## src/rtl/arith_pkg.sv

```systemverilog
// Shared arithmetic-library types, constants and elaboration helpers.
package arith_pkg;

   typedef enum logic [1:0] {
      IDLE = 2'd0,
      RUN  = 2'd1,
      DONE = 2'd2
   } state_e;

   localparam logic ADD = 1'b0;
   localparam logic SUB = 1'b1;

   // Ceiling log2 for sizing counters at elaboration time.
   function automatic int unsigned clog2(input int unsigned v);
      int unsigned r;
      r = 0;
      while ((64'd1 << r) < 64'(v)) begin
         r = r + 1;
      end
      return r;
   endfunction

endpackage

```

## src/rtl/fa1.sv

```systemverilog
// Single-bit full-adder cell.
module fa1 (
   output logic s,
   output logic cout,
   input  logic a,
   input  logic b,
   input  logic cin
);

   assign s    = a ^ b ^ cin;
   assign cout = (a & b) | (cin & (a ^ b));

endmodule

```

## src/rtl/serial_addsub.sv

```systemverilog
// Multi-cycle adder/subtractor: DIGIT bits per clock through a ripple chain of fa1 cells.
module serial_addsub
   import arith_pkg::*;
#(
   parameter int unsigned WIDTH = 8,
   parameter int unsigned DIGIT = 1
) (
   input  logic             clk,
   input  logic             rst,
   input  logic             start,
   input  logic             sub,
   input  logic [WIDTH-1:0] a,
   input  logic [WIDTH-1:0] b,
   output logic             busy,
   output logic             done,
   output logic [WIDTH-1:0] sum,
   output logic             cout,
   output logic             ovf
);

   localparam int unsigned STEPS = WIDTH / DIGIT;
   localparam int unsigned CNT_W = (clog2(STEPS) < 1) ? 1 : clog2(STEPS);

   if (WIDTH < 2 || DIGIT == 0 || (WIDTH % DIGIT) != 0) begin : gen_bad_params
      $error("serial_addsub: WIDTH must be >= 2 and a multiple of DIGIT");
   end

   state_e           state;
   logic [WIDTH-1:0] a_sh;
   logic [WIDTH-1:0] b_sh;
   logic             carry;
   logic [CNT_W-1:0] count;

   // c[i] is the carry into cell i of this step; c[DIGIT] leaves the chain.
   logic [DIGIT:0]   c;
   logic [DIGIT-1:0] s_dig;

   assign c[0] = carry;

   for (genvar i = 0; i < DIGIT; i++) begin : gen_chain
      fa1 u_fa1 (
         .s    (s_dig[i]),
         .cout (c[i+1]),
         .a    (a_sh[i]),
         .b    (b_sh[i]),
         .cin  (c[i])
      );
   end

   // Control FSM and datapath registers; all outputs are registered here.
   always_ff @(posedge clk) begin
      if (rst) begin
         state <= IDLE;
         busy  <= 1'b0;
         done  <= 1'b0;
         sum   <= '0;
         cout  <= 1'b0;
         ovf   <= 1'b0;
         a_sh  <= '0;
         b_sh  <= '0;
         carry <= 1'b0;
         count <= '0;
      end else begin
         case (state)
            IDLE, DONE: begin
               done <= 1'b0;
               if (start) begin
                  // Subtraction is a + ~b + 1, the +1 entering as the initial carry.
                  a_sh  <= a;
                  b_sh  <= (sub == SUB) ? ~b : b;
                  carry <= sub;
                  count <= '0;
                  busy  <= 1'b1;
                  state <= RUN;
               end else begin
                  state <= IDLE;
               end
            end
            RUN: begin
               a_sh  <= a_sh >> DIGIT;
               b_sh  <= b_sh >> DIGIT;
               sum   <= WIDTH'({s_dig, sum} >> DIGIT);
               carry <= c[DIGIT];
               count <= count + 1'b1;
               if (count == CNT_W'(STEPS - 1)) begin
                  // Final digit holds the MSB, so c[DIGIT-1] is the carry into bit WIDTH-1.
                  cout  <= c[DIGIT];
                  ovf   <= c[DIGIT-1] ^ c[DIGIT];
                  busy  <= 1'b0;
                  done  <= 1'b1;
                  state <= DONE;
               end
            end
            default: begin
               busy  <= 1'b0;
               done  <= 1'b0;
               state <= IDLE;
            end
         endcase
      end
   end

endmodule

```

## config.mk

```make
export PLATFORM = ihp-sg13g2
export DESIGN_NAME = serial_addsub
export DESIGN_NICKNAME = d
export VERILOG_FILES = /design/src/rtl/arith_pkg.sv /design/src/rtl/fa1.sv /design/src/rtl/serial_addsub.sv
export SDC_FILE = /design/constraint.sdc
export NUM_CORES = 1
export LEC_CHECK = 0
export ABC_AREA = 1
export CORE_MARGIN = 24
export CORE_UTILIZATION = 31
export CTS_BUF_LIST = sg13g2_buf_16
export CTS_CLUSTER_DIAMETER = 30
export CTS_CLUSTER_SIZE = 6
export DETAILED_ROUTE_END_ITERATION = 7
export DONT_BUFFER_PORTS = 1
export PLACE_DENSITY_LB_ADDON = 0.08
export SETUP_SLACK_MARGIN = 0.5
export SKIP_CTS_REPAIR_TIMING = 1
export SLEW_MARGIN = 5
export SYNTH_ARGS = -nofsm -noshare
export SYNTH_HDL_FRONTEND = slang
export SYNTH_SLANG_ARGS = --single-unit
```

## constraint.sdc

```tcl
create_clock -name clk -period 0.8 [get_ports clk]
set_input_delay 0.08 -clock clk [delete_from_list [all_inputs] [get_ports clk]]
set_output_delay 0.08 -clock clk [all_outputs]
set_load 0.1 [all_outputs]
```

==> PnR_summary.wiki, run 1 <==
{| class="wikitable"
! Metric !! Value
|-
| Worst slew slack as a fraction of its limit || 94.9%
|-
| Routed Antenna Nets || 0
|-
| Critical path cell sequence || nand2_2 > nor2_2 > nand2_2 > buf_1 > o21ai_1
|-
| Pins over their fanout limit || 0
|-
| Net switching share of the total power || 19.0%
|-
| Number of global-route vias before repair || 1482
|-
| Fraction of layout cells with a size suffix above 1 || 33.8%
|-
| Area of combinational cells with multiple inputs || 0.00148 mm2
|-
| Post-synthesis cell count || 219
|-
| Critical path data required time || 0.83 ns
|-
| Starting DRT DRC Count || 53
|-
| Post-layout nets || 323
|-
| Total of flip-flops plus latches after synthesis || 34
|-
| Area fraction in compound gates after synthesis || 9.00%
|-
| Post-Syn Area || 0.00335 mm2
|-
| Violations in the final reports || negative hold slack, negative setup slack
|-
| First-pass iteration count of the detailed router || 3
|-
| Final HPWL from detailed placement || 4550 um
|-
| Antenna cells || 0
|-
| Metal2 wire length || 3450 um
|-
| Number of primary I/O pins || 32
|-
| Setup repair after global routing missed its margin || true
|-
| Cell accounting for the most synthesized area || sg13g2_dfrbpq_1
|-
| Max Transition Viols Final || 0
|-
| Clk Latency, worst-skew pair || 0.16 ns
|-
| Yosys cell types || 21
|-
| XOR/XNOR Fraction of Synth Area || 3.90%
|-
| Clock slew at the register clock pins of the worst setup and hold paths || 0.02 ns
|-
| Tapcells inserted || 0
|-
| Largest driver fanout on the critical path || 6
|-
| CTS tree || done
|-
| Setup ws final || -0.0194 ns
|-
| Type of the worst min-delay path || primary input to register
|-
| Area taken by flip-flops and latches || 0.00169 mm2
|-
| Arrival time reported for the critical path endpoint || 0.85 ns
|-
| Post-detailed-route wirelength per cell || 20.2 um
|-
| Mean cell area of the mapped netlist || 15.3 um2
|-
| Worst ir drop on vdd || 16.2 mV
|-
| Area fraction of the dominant cell type after synthesis || 49.8%
|-
| Worst Path Class, Setup || register to register
|-
| Die ar. || 0.0231 mm2
|-
| Crit path top cell by count || sg13g2_nand2_2
|-
| Most frequent cell after synthesis || sg13g2_nand2_1
|-
| Final RePlAce weighted congestion || 0.489
|-
| Worst clock skew || 0.00164 ns
|-
| Status || finished, violations left
|-
| DR vias/cell || 4.76
|-
| Leading register cell type out of synthesis || sg13g2_dfrbpq_1
|-
| Type of element launching the critical path || register
|-
| Main combinational cell family by area after synthesis || simple AND/OR/NAND/NOR gates
|-
| Proportion of synthesized area in mux cells || 0%
|-
| Final cycle utilization of the critical path || 102%
|-
| Slowest CP cell || sg13g2_dfrbpq_2
|-
| Std-Cell Rows || 26
|-
| Largest net degree at the start of global routing || 21
|-
| Maximum clock frequency || 1.22 GHz
|-
| Area of the core || 0.0102 mm2
|-
| Clock Power Share || 41.7%
|-
| Sequential power share || 45.8%
|-
| Wire length of the first global-routing pass || 9330 um
|-
| Synthesis-to-finish area growth || 47.5%
|-
| Endpoint type of the worst setup path || register
|-
| Reg2reg setup slack || -0.02 ns
|-
| Power Internal || 4.45 mW
|-
| Gate power share || 12.5%
|-
| Overall Global Routing Usage || 3.65%
|-
| Synth cell count leaders || 35 x sg13g2_nand2_1, 34 x sg13g2_dfrbpq_1, 24 x sg13g2_nor2_1
|-
| Metal4 Wirelength || 11 um
|-
| Number of clock buffers inserted by TritonCTS || 9
|-
| Ratio of total power to cell area || 1110 mW/mm2
|-
| Total congestion overflow after global routing || 0
|-
| Root buf cell || sg13g2_buf_16
|-
| Overall power || 5.49 mW
|-
| Clock Sink Count || 34
|-
| Worst Max-Slew Pin Slew || 0.127 ns
|-
| Switching power summed over all nets || 1.04 mW
|-
| Die X-Extent || 152 um
|-
| Worst-case hold slack || -0.0249 ns
|-
| DRC violations left || 0
|-
| Final WL || 6240 um
|-
| Floorplan die height || 152 um
|-
| Vias after detailed routing || 1466
|-
| Final setup vio count || 10
|-
| Final min period || 0.819 ns
|-
| Post-synthesis share of cell area spent on and, or, nand and nor gates || 29.6%
|-
| Initial antenna violation count || 0
|-
| Routed wire length on Metal3 || 2770 um
|-
| Highest cell delay on the worst timing path || 0.21 ns
|-
| Total of fill cells in the finished design || 612
|-
| Starting utilization of the core area || 32.9%
|-
| Share of synthesized area occupied by flip-flops and latches || 49.8%
|-
| Top cells by area in the synthesized netlist || sg13g2_dfrbpq_1 50%, sg13g2_nand2_1 7.6%, sg13g2_nand2_2 5.5%, sg13g2_nor2_1 5.2%, sg13g2_o21ai_1 4.9%
|-
| Max-capacitance violation count || 0
|-
| Number of buffer cells added on primary ports || 0
|-
| Max Buffers Root-to-Sink || 2
|-
| Synth Warn # || 1
|-
| H-tree depth || 3
|-
| Final hold viol count || 18
|-
| Static Leak || 370 nW
|}
-- cells by family (layout without fill, tap and decap cells) --
logic type / Yosys count / count (layout)
AND/OR/NAND/NOR: 113 / 113
flip-flops: 34 / 34
AO/OA/AOI/OAI: 33 / 33
buffers and inverters: 29 / 85
XOR/XNOR: 9 / 9
other: 1 / 34
-- area by class of cell --
type / instances / area share, %
Timing Repair Buffer: 50 / 19.4
Multi-Input combinational cell: 155 / 30.0
Sequential cell: 34 / 34.2
Clock buffer: 9 / 8.27
Inverter: 19 / 2.31
Tie cell: 34 / 5.00
Clock inverter: 7 / 0.771
-- critical path: cells and delay by family (launching register included) --
| kind | cells | cell delay (ns) |
|---|---|---|
| compound gates | 1 | 0.07 |
| flops | 1 | 0.21 |
| simple gates | 3 | 0.31 |
| buf+inv | 1 | 0.09 |
-- power groups by stage --
stage                     combinational, mW  sequential [mW]  clock (mW)
after floorplan                       0.303             2.63           0
after global placement                0.522             2.52           0
after detailed placement              0.522             2.51           0
after CTS                             0.524             2.50        2.32
after global routing                  0.743             2.52        2.40
final                                 0.686             2.51        2.29
-- placed cells by master (no fill, tap or decap), types with 14 or more instances in the layout --
cell and n:
sg13g2_nor2_1 20, sg13g2_nor2_2 14, sg13g2_tiehi 34, sg13g2_o21ai_1 18, sg13g2_buf_16 19, sg13g2_buf_1 18
sg13g2_nand2_2 25, sg13g2_nand2_1 27, sg13g2_inv_1 24, sg13g2_a21oi_1 14, sg13g2_dfrbpq_1 21
-- worst paths after layout --
path	startpoint	to	cells past startpoint
worst min-delay path	rst	b_sh[1]	1
worst max-delay path	state[0]	done	5
worst min register to register	b_sh[7]	b_sh[7]	2
worst max register to register	state[0]	done	5
-- state kept, by name, summed over array words and instances, names as in the netlist --
register	flops
a_sh	8
b_sh	8
busy	1
carry	1
count	3
cout	1
done	1
ovf	1
state	2
sum	8
-- metal layers --
metal / track usage (%) / vias to the layer above / share of wire [%]
Metal1: - / 862 / -
Metal2: 8.55 / 600 / 55
Metal3: 6.29 / 4 / 44
Metal4: 0 / 0 / 0.18
Metal5: 0 / - / 0
-- stage by stage --
stage          cell area, um2  TNS (ns)  utilization, %  std cells  setup slack (ns)
6_report                 4940   -0.0872            48.5        308           -0.0194
5_1_grt                  4940     -1.43            48.5        308           -0.0755
4_1_cts                  4280    -0.805            42.0        290           -0.0630
3_5_place_dp             3830    -0.574            37.6        274           -0.0584
3_3_place_gp             3830    -0.525            37.6        274           -0.0613
2_1_floorplan            3630         0               -        252           0.00268
No activity file was read; power rests on OpenSTA's default activity.
==> run 2, diff against run 1 <==
- CAP_MARGIN: unset -> 20
- clock period: 0.8 -> 0.86 ns (I/O delays scaled with it)
==> run 2 against run 1 <==
  * The run ends with negative hold slack unresolved
  * Sequential power down 6%
  * Core utilization increased by 3.4 points
  * Non-clock buffer count shrank 1
  * Clock power fell by 7%
  * Total power decreased by 4.6%
  * Critical path type unchanged
==> PnR_summary.wiki, run 2 (synthesized netlist as in run 1, its figures left out) <==
{| class="wikitable"
! Metric !! Value
|-
| Initial antenna violation count || 0 (unchanged)
|-
| DRC violations left || 0 (unchanged)
|-
| Max Buffers Root-to-Sink || 2 (unchanged)
|-
| Kind of cell adding the most delay to the critical path || buffers and inverters
|-
| Wire length of the first global-routing pass || 9350 um (+0.23%)
|-
| Tapcells inserted || 0 (unchanged)
|-
| Highest cell delay on the worst timing path || 0.21 ns (about the same)
|-
| CTS tree || done
|-
| Final min period || 0.826 ns (+0.00649 ns)
|-
| Final cycle utilization of the critical path || 96.0% (-6.4 points)
|-
| Area of the core || 0.0102 mm2 (unchanged)
|-
| Worst Path Class, Setup || register to register
|-
| Worst slew slack as a fraction of its limit || 93.5% (-1.4 points)
|-
| DR vias/cell || 4.84 (+1.6%)
|-
| Floorplan die height || 152 um (unchanged)
|-
| Total of fill cells in the finished design || 567 (-7.4%)
|-
| Worst slack, placed || 0.0118 ns (+0.0702 ns)
|-
| Vias after detailed routing || 1480 (+0.95%)
|-
| Clock slew at the register clock pins of the worst setup and hold paths || 0.02 ns (about the same)
|-
| Antenna cells || 0 (unchanged)
|-
| Cells on worst reg2reg path || 9 (+4)
|-
| Endpoint type of the worst setup path || register
|-
| Clock Sink Count || 34 (unchanged)
|-
| Slowest CP cell || sg13g2_dfrbpq_2
|-
| Final setup vio count || 0 (-10)
|-
| Starting utilization of the core area || 32.9% (unchanged)
|-
| Total congestion overflow after global routing || 0 (unchanged)
|-
| Hold path startpoint || rst
|-
| Most common library cell in the layout ignoring fill and taps || sg13g2_nand2_2
|-
| Final hold viol count || 18 (unchanged)
|-
| Critical path cell sequence || inv_4 > nor2_2 > buf_8 > buf_8 > buf_16 > nand2_2 > nand2_2 > nor2b_2 > nor2_2
|-
| Number of clock buffers inserted by TritonCTS || 9 (unchanged)
|-
| Ratio of total power to cell area || 990 mW/mm2 (-11%)
|-
| Worst Max-Slew Pin Slew || 0.162 ns (+0.0357 ns)
|-
| Reg2reg setup slack || 0.03 ns (+0.05 ns)
|-
| Post-layout nets || 322 (-0.31%)
|-
| Setup ws final || 0.0341 ns (+0.0535 ns)
|-
| Die ar. || 0.0231 mm2 (unchanged)
|-
| Critical path data required time || 0.90 ns (+0.07 ns)
|-
| Largest driver fanout on the critical path || 5 (-1)
|-
| Max Transition Viols Final || 0 (unchanged)
|-
| Number of buffer cells added on primary ports || 0 (unchanged)
|-
| Type of the worst min-delay path || primary input to register
|-
| Arrival time reported for the critical path endpoint || 0.87 ns (+0.02 ns)
|-
| Violations in the final reports || negative hold slack
|-
| Fraction of layout cells with a size suffix above 1 || 45.4% (+12 points)
|-
| Max-capacitance violation count || 0 (unchanged)
|-
| Overall Global Routing Usage || 3.72% (+0.063 points)
|-
| Setup repair after global routing missed its margin || true
|-
| First-pass iteration count of the detailed router || 4 (+1)
|-
| Root buf cell || sg13g2_buf_16
|-
| Clk Latency, worst-skew pair || 0.16 ns (about the same)
|-
| Final WL || 6380 um (+2.3%)
|-
| Worst path bufs/invs || 4 (+3)
|-
| Summed negative setup slack over all endpoints || 0 ns (+0.0872 ns)
|-
| Static Leak || 362 nW (-2.1%)
|-
| Type of element launching the critical path || register
|-
| Most used cells in the layout excluding fill and tap cells || 35 x sg13g2_nand2_2, 34 x sg13g2_tiehi, 26 x sg13g2_buf_16
|-
| Number of primary I/O pins || 32 (unchanged)
|-
| Number of global-route vias before repair || 1465 (-1.1%)
|-
| Final RePlAce weighted congestion || 0.489 (about the same)
|-
| Maximum clock frequency || 1.21 GHz (-0.79%)
|-
| Startpoint of the worst-slack reg-to-reg timing path || state[0]
|-
| Worst ir drop on vdd || 49.6 mV (+210%)
|-
| Starting DRT DRC Count || 45 (-15%)
|-
| Die X-Extent || 152 um (unchanged)
|-
| H-tree depth || 3 (unchanged)
|-
| Routed Antenna Nets || 0 (unchanged)
|-
| Pins over their fanout limit || 0 (unchanged)
|-
| Largest net degree at the start of global routing || 21 (unchanged)
|-
| Biggest regs || a_sh x8, b_sh x8, sum x8
|-
| Overall power || 5.23 mW (-4.6%)
|-
| Post-detailed-route wirelength per cell || 20.9 um (+3.0%)
|-
| Worst-case hold slack || -0.0193 ns (+0.00556 ns)
|-
| Std-Cell Rows || 26 (unchanged)
|-
| Worst flop-to-flop path endpoint || b_sh[3]
|-
| End point of the most critical hold path || b_sh[1]
|-
| Worst clock skew || 0.00168 ns (+0.0000333 ns)
|-
| Final HPWL from detailed placement || 4520 um (-0.70%)
|-
| Status || finished, violations left
|-
| Synthesis-to-finish area growth || 57.9%
|-
| Cells on Worst Hold Path || 1 (unchanged)
|}
## run 2: cell count changes in the layout (fill, tap and decap cells not counted), sizes merged
cell  change
inv       -1
buf       -1
## run 2: per-stage QoR
step | util, % | cells | area [um2]
3_3_place_gp | 36.9 | 271 | 3760
5_1_grt | 51.9 | 306 | 5290
4_1_cts | 41.3 | 286 | 4200
6_report | 51.9 | 306 | 5290
3_5_place_dp | 36.9 | 271 | 3760
2_1_floorplan | - | 252 | 3630
## run 2: how the worst max path moves through the flow
stage | start | end | slack (ns) | cells after the start
after floorplan | state[0] | b_sh[4] | 0.06 | 7
after global placement | state[0] | b_sh[0] | 0.02 | 7
after detailed placement | state[0] | b_sh[0] | 0.01 | 7
after CTS | state[0] | b_sh[0] | 0.004 | 7
after global routing | state[0] | a_sh[0] | -0.02 | 8
final | state[0] | b_sh[3] | 0.03 | 9
## run 2: routing by layer
layer | GRT usage (%) | routed length, um
Metal2 | 8.92 | 3490
Metal3 | 6.23 | 2890
Metal4 | 0 | 8
Metal5 | 0 | 0
## run 2: cell type report
class	instances	area (um2)	share of cell area [%]
clock inverter	6	32.7	0.618
inverter	19	118	2.23
tie	34	247	4.67
timing repair buffer	49	1200	22.8
multi-input combinational	155	1580	29.9
sequential	34	1690	32.1
clock buffer	9	408	7.72
## run 2: worst register-to-register path, stage by stage, from the launching register on
cell	delay [ns]
sg13g2_dfrbpq_2	0.21
sg13g2_inv_4	0.04
sg13g2_nor2_2	0.06
sg13g2_buf_8	0.10
sg13g2_buf_8	0.08
sg13g2_buf_16	0.07
sg13g2_nand2_2	0.04
sg13g2_nand2_2	0.04
sg13g2_nor2b_2	0.03
sg13g2_nor2_2	0.04
## run 2: power by group
group	internal [mW]	switching (mW)
Sequential	2.29	0.0633
Clock	1.54	0.584
Combinational	0.408	0.355
Total	4.23	1.00
==> run 3, diff against run 2 <==
- CELL_PAD_IN_SITES_DETAIL_PLACEMENT: unset -> 2
- CELL_PAD_IN_SITES_GLOBAL_PLACEMENT: unset -> 2
==> run 3 against run 2 <==
  * The flow finishes with violations (negative hold slack, negative setup slack)
  * Via count is 0.61% higher
  * Maximum frequency down 4.0%
  * Design area down 6.6%
  * Wire length up 13%
  * Cell count shrank 1.6%
  * Register-to-register slack lost 0.03 ns
  * Hold slack about the same
  * Count of clock-buffer cells in the layout did not move
  * Setup slack worse by 0.034 ns
  * Clock skew about the same
  * Sequential power hardly changed
  * Largest power group unchanged
==> PnR_summary.wiki, run 3 (synthesized netlist as in run 1, its figures left out) <==
{| class="wikitable"
! Metric !! Value
|-
| Setup ws final || -0.000219 ns (-0.0344 ns)
|-
| Starting utilization of the core area || 32.9% (unchanged)
|-
| Net switching share of the total power || 19.6% (+0.46 points)
|-
| Worst ir drop on vdd || 10.1 mV (-80%)
|-
| Slowest CP cell || sg13g2_dfrbpq_2
|-
| Clk Latency, worst-skew pair || 0.16 ns (about the same)
|-
| Number of primary I/O pins || 32 (unchanged)
|-
| Critical path data required time || 0.91 ns (about the same)
|-
| Wire length of the first global-routing pass || 10300 um (+9.6%)
|-
| Post-layout nets || 316 (-1.9%)
|-
| Max Transition Viols Final || 0 (unchanged)
|-
| Clock Sink Count || 34 (unchanged)
|-
| Initial antenna violation count || 0 (unchanged)
|-
| Sequential power share || 45.4% (+0.5 points)
|-
| CTS tree || done
|-
| Vias after detailed routing || 1489 (+0.61%)
|-
| Type of the worst min-delay path || primary input to register
|-
| Routed Antenna Nets || 0 (unchanged)
|-
| Overall power || 5.16 mW (-1.4%)
|-
| Floorplan die height || 152 um (unchanged)
|-
| Clock slew at the register clock pins of the worst setup and hold paths || 0.02 ns (about the same)
|-
| Status || finished, violations left
|-
| Endpoint type of the worst setup path || register
|-
| Total congestion overflow after global routing || 0 (unchanged)
|-
| Final RePlAce weighted congestion || 0.480 (-1.8%)
|-
| Pins over their fanout limit || 0 (unchanged)
|-
| Area of the core || 0.0102 mm2 (unchanged)
|-
| Die X-Extent || 152 um (unchanged)
|-
| Final hold viol count || 18 (unchanged)
|-
| Die ar. || 0.0231 mm2 (unchanged)
|-
| Fraction of layout cells with a size suffix above 1 || 33.9% (-12 points)
|-
| Number of buffer cells added on primary ports || 0 (unchanged)
|-
| Ratio of total power to cell area || 1040 mW/mm2 (+5.5%)
|-
| Worst-case hold slack || -0.0188 ns (+0.000471 ns)
|-
| Worst Max-Slew Pin Slew || 0.184 ns (+0.0219 ns)
|-
| Starting DRT DRC Count || 43 (-4.4%)
|-
| Overall Global Routing Usage || 4.10% (+0.38 points)
|-
| Max Buffers Root-to-Sink || 2 (unchanged)
|-
| Setup repair after global routing missed its margin || true
|-
| Power Internal || 4.15 mW (-2.0%)
|-
| H-tree depth || 3 (unchanged)
|-
| Post-detailed-route wirelength per cell || 24.1 um (+15%)
|-
| Type of element launching the critical path || register
|-
| Violations in the final reports || negative hold slack, negative setup slack
|-
| Synthesis-to-finish area growth || 47.5%
|-
| DR vias/cell || 4.95 (+2.3%)
|-
| Final HPWL from detailed placement || 5170 um (+14%)
|-
| Final setup vio count || 1 (+1)
|-
| Layout Cell Area excl Fill || 0.00494 mm2 (-6.6%)
|-
| Routed wire length on Metal3 || 3120 um (+8.1%)
|-
| Metal4 Wirelength || 12 um (+50%)
|-
| Max-capacitance violation count || 0 (unchanged)
|-
| Critical path cell sequence || inv_4 > nor2_2 > buf_8 > nor2_2 > inv_4 > nor2b_1 > nor2_1 > nor2_1
|-
| Maximum clock frequency || 1.16 GHz (-4.0%)
|-
| Final WL || 7240 um (+13%)
|-
| DRC violations left || 0 (unchanged)
|-
| Tapcells inserted || 0 (unchanged)
|-
| Std-Cell Rows || 26 (unchanged)
|-
| Kind of cell adding the most delay to the critical path || simple AND/OR/NAND/NOR gates
|-
| Worst path bufs/invs || 3 (-1)
|-
| Worst clock skew || 0.00161 ns (-0.0000663 ns)
|-
| Most common library cell in the layout ignoring fill and taps || sg13g2_tiehi
|-
| Largest net degree at the start of global routing || 21 (unchanged)
|-
| Number of global-route vias before repair || 1602 (+9.4%)
|-
| Total of fill cells in the finished design || 641 (+13%)
|-
| Antenna cells || 0 (unchanged)
|-
| Final min period || 0.860 ns (+0.0344 ns)
|-
| Number of clock buffers inserted by TritonCTS || 9 (unchanged)
|-
| Static Leak || 369 nW (+1.8%)
|-
| Root buf cell || sg13g2_buf_16
|-
| Highest routed layer || Metal4
|-
| First-pass iteration count of the detailed router || 4 (unchanged)
|-
| Reg2reg setup slack || -0.0002 ns (-0.03 ns)
|-
| Metal2 wire length || 4110 um (+18%)
|-
| Worst Path Class, Setup || register to register
|-
| Worst slew slack as a fraction of its limit || 92.7% (-0.87 points)
|-
| Largest driver fanout on the critical path || 7 (+2)
|-
| Final cycle utilization of the critical path || 100% (+4.0 points)
|-
| Highest cell delay on the worst timing path || 0.21 ns (about the same)
|-
| Gate power share || 12.9% (-1.7 points)
|-
| Clock Power Share || 41.7% (+1.1 points)
|-
| Dpl cell area || 0.00379 mm2 (+0.72%)
|-
| Biggest regs || a_sh x8, b_sh x8, sum x8
|-
| Arrival time reported for the critical path endpoint || 0.91 ns (+0.04 ns)
|-
| Switching power summed over all nets || 1.01 mW (+0.97%)
|-
| Most used cells in the layout excluding fill and tap cells || 34 x sg13g2_tiehi, 32 x sg13g2_nand2_1, 24 x sg13g2_inv_1
|}
-- run 3: worst reg2reg max path, stage by stage (launching register included) --
cell	delay, ns
sg13g2_dfrbpq_2	0.21
sg13g2_inv_4	0.04
sg13g2_nor2_2	0.12
sg13g2_buf_8	0.12
sg13g2_nor2_2	0.05
sg13g2_inv_4	0.06
sg13g2_nor2b_1	0.04
sg13g2_nor2_1	0.07
sg13g2_nor2_1	0.04
-- run 3: final timing paths --
path,start,end,cells past startpoint
max,state[0],a_sh[4],8
min,rst,b_sh[1],1
max reg2reg,state[0],a_sh[4],8
min reg2reg,a_sh[7],a_sh[6],2
-- run 3: power by group through the flow --
stage | sequential, mW | clock, mW | combinational (mW)
after floorplan | 2.45 | 0 | 0.282
after global placement | 2.34 | 0 | 0.483
after detailed placement | 2.34 | 0 | 0.489
after CTS | 2.33 | 2.19 | 0.491
after global routing | 2.35 | 2.27 | 0.717
final | 2.34 | 2.15 | 0.664
-- run 3: layout make-up --
cell class / count / area (um2) / area share [%]
inverter: 19 / 114 / 2.31
timing repair buffer: 43 / 956 / 19.4
clock inverter: 7 / 38.1 / 0.771
sequential: 34 / 1690 / 34.2
tie: 34 / 247 / 5.00
clock buffer: 9 / 408 / 8.27
multi-input combinational: 155 / 1490 / 30.1
-- run 3: per-layer routing --
metal / vias up / GRT usage, %
Metal2: 641 / 10.6
Metal1: 844 / -
Metal4: 0 / 0
Metal3: 4 / 6.32
Metal5: - / 0
-- run 3: stage by stage --
stage           TNS (ns)  cells  worst slack [ns]  util, %
2_1_floorplan          0    252            0.0627        -
3_5_place_dp           0    270           0.00277     37.2
3_3_place_gp           0    270            0.0271     37.2
5_1_grt           -0.607    301           -0.0585     48.5
4_1_cts         -0.00179    286          -0.00179     41.6
6_report       -0.000219    301         -0.000219     48.5
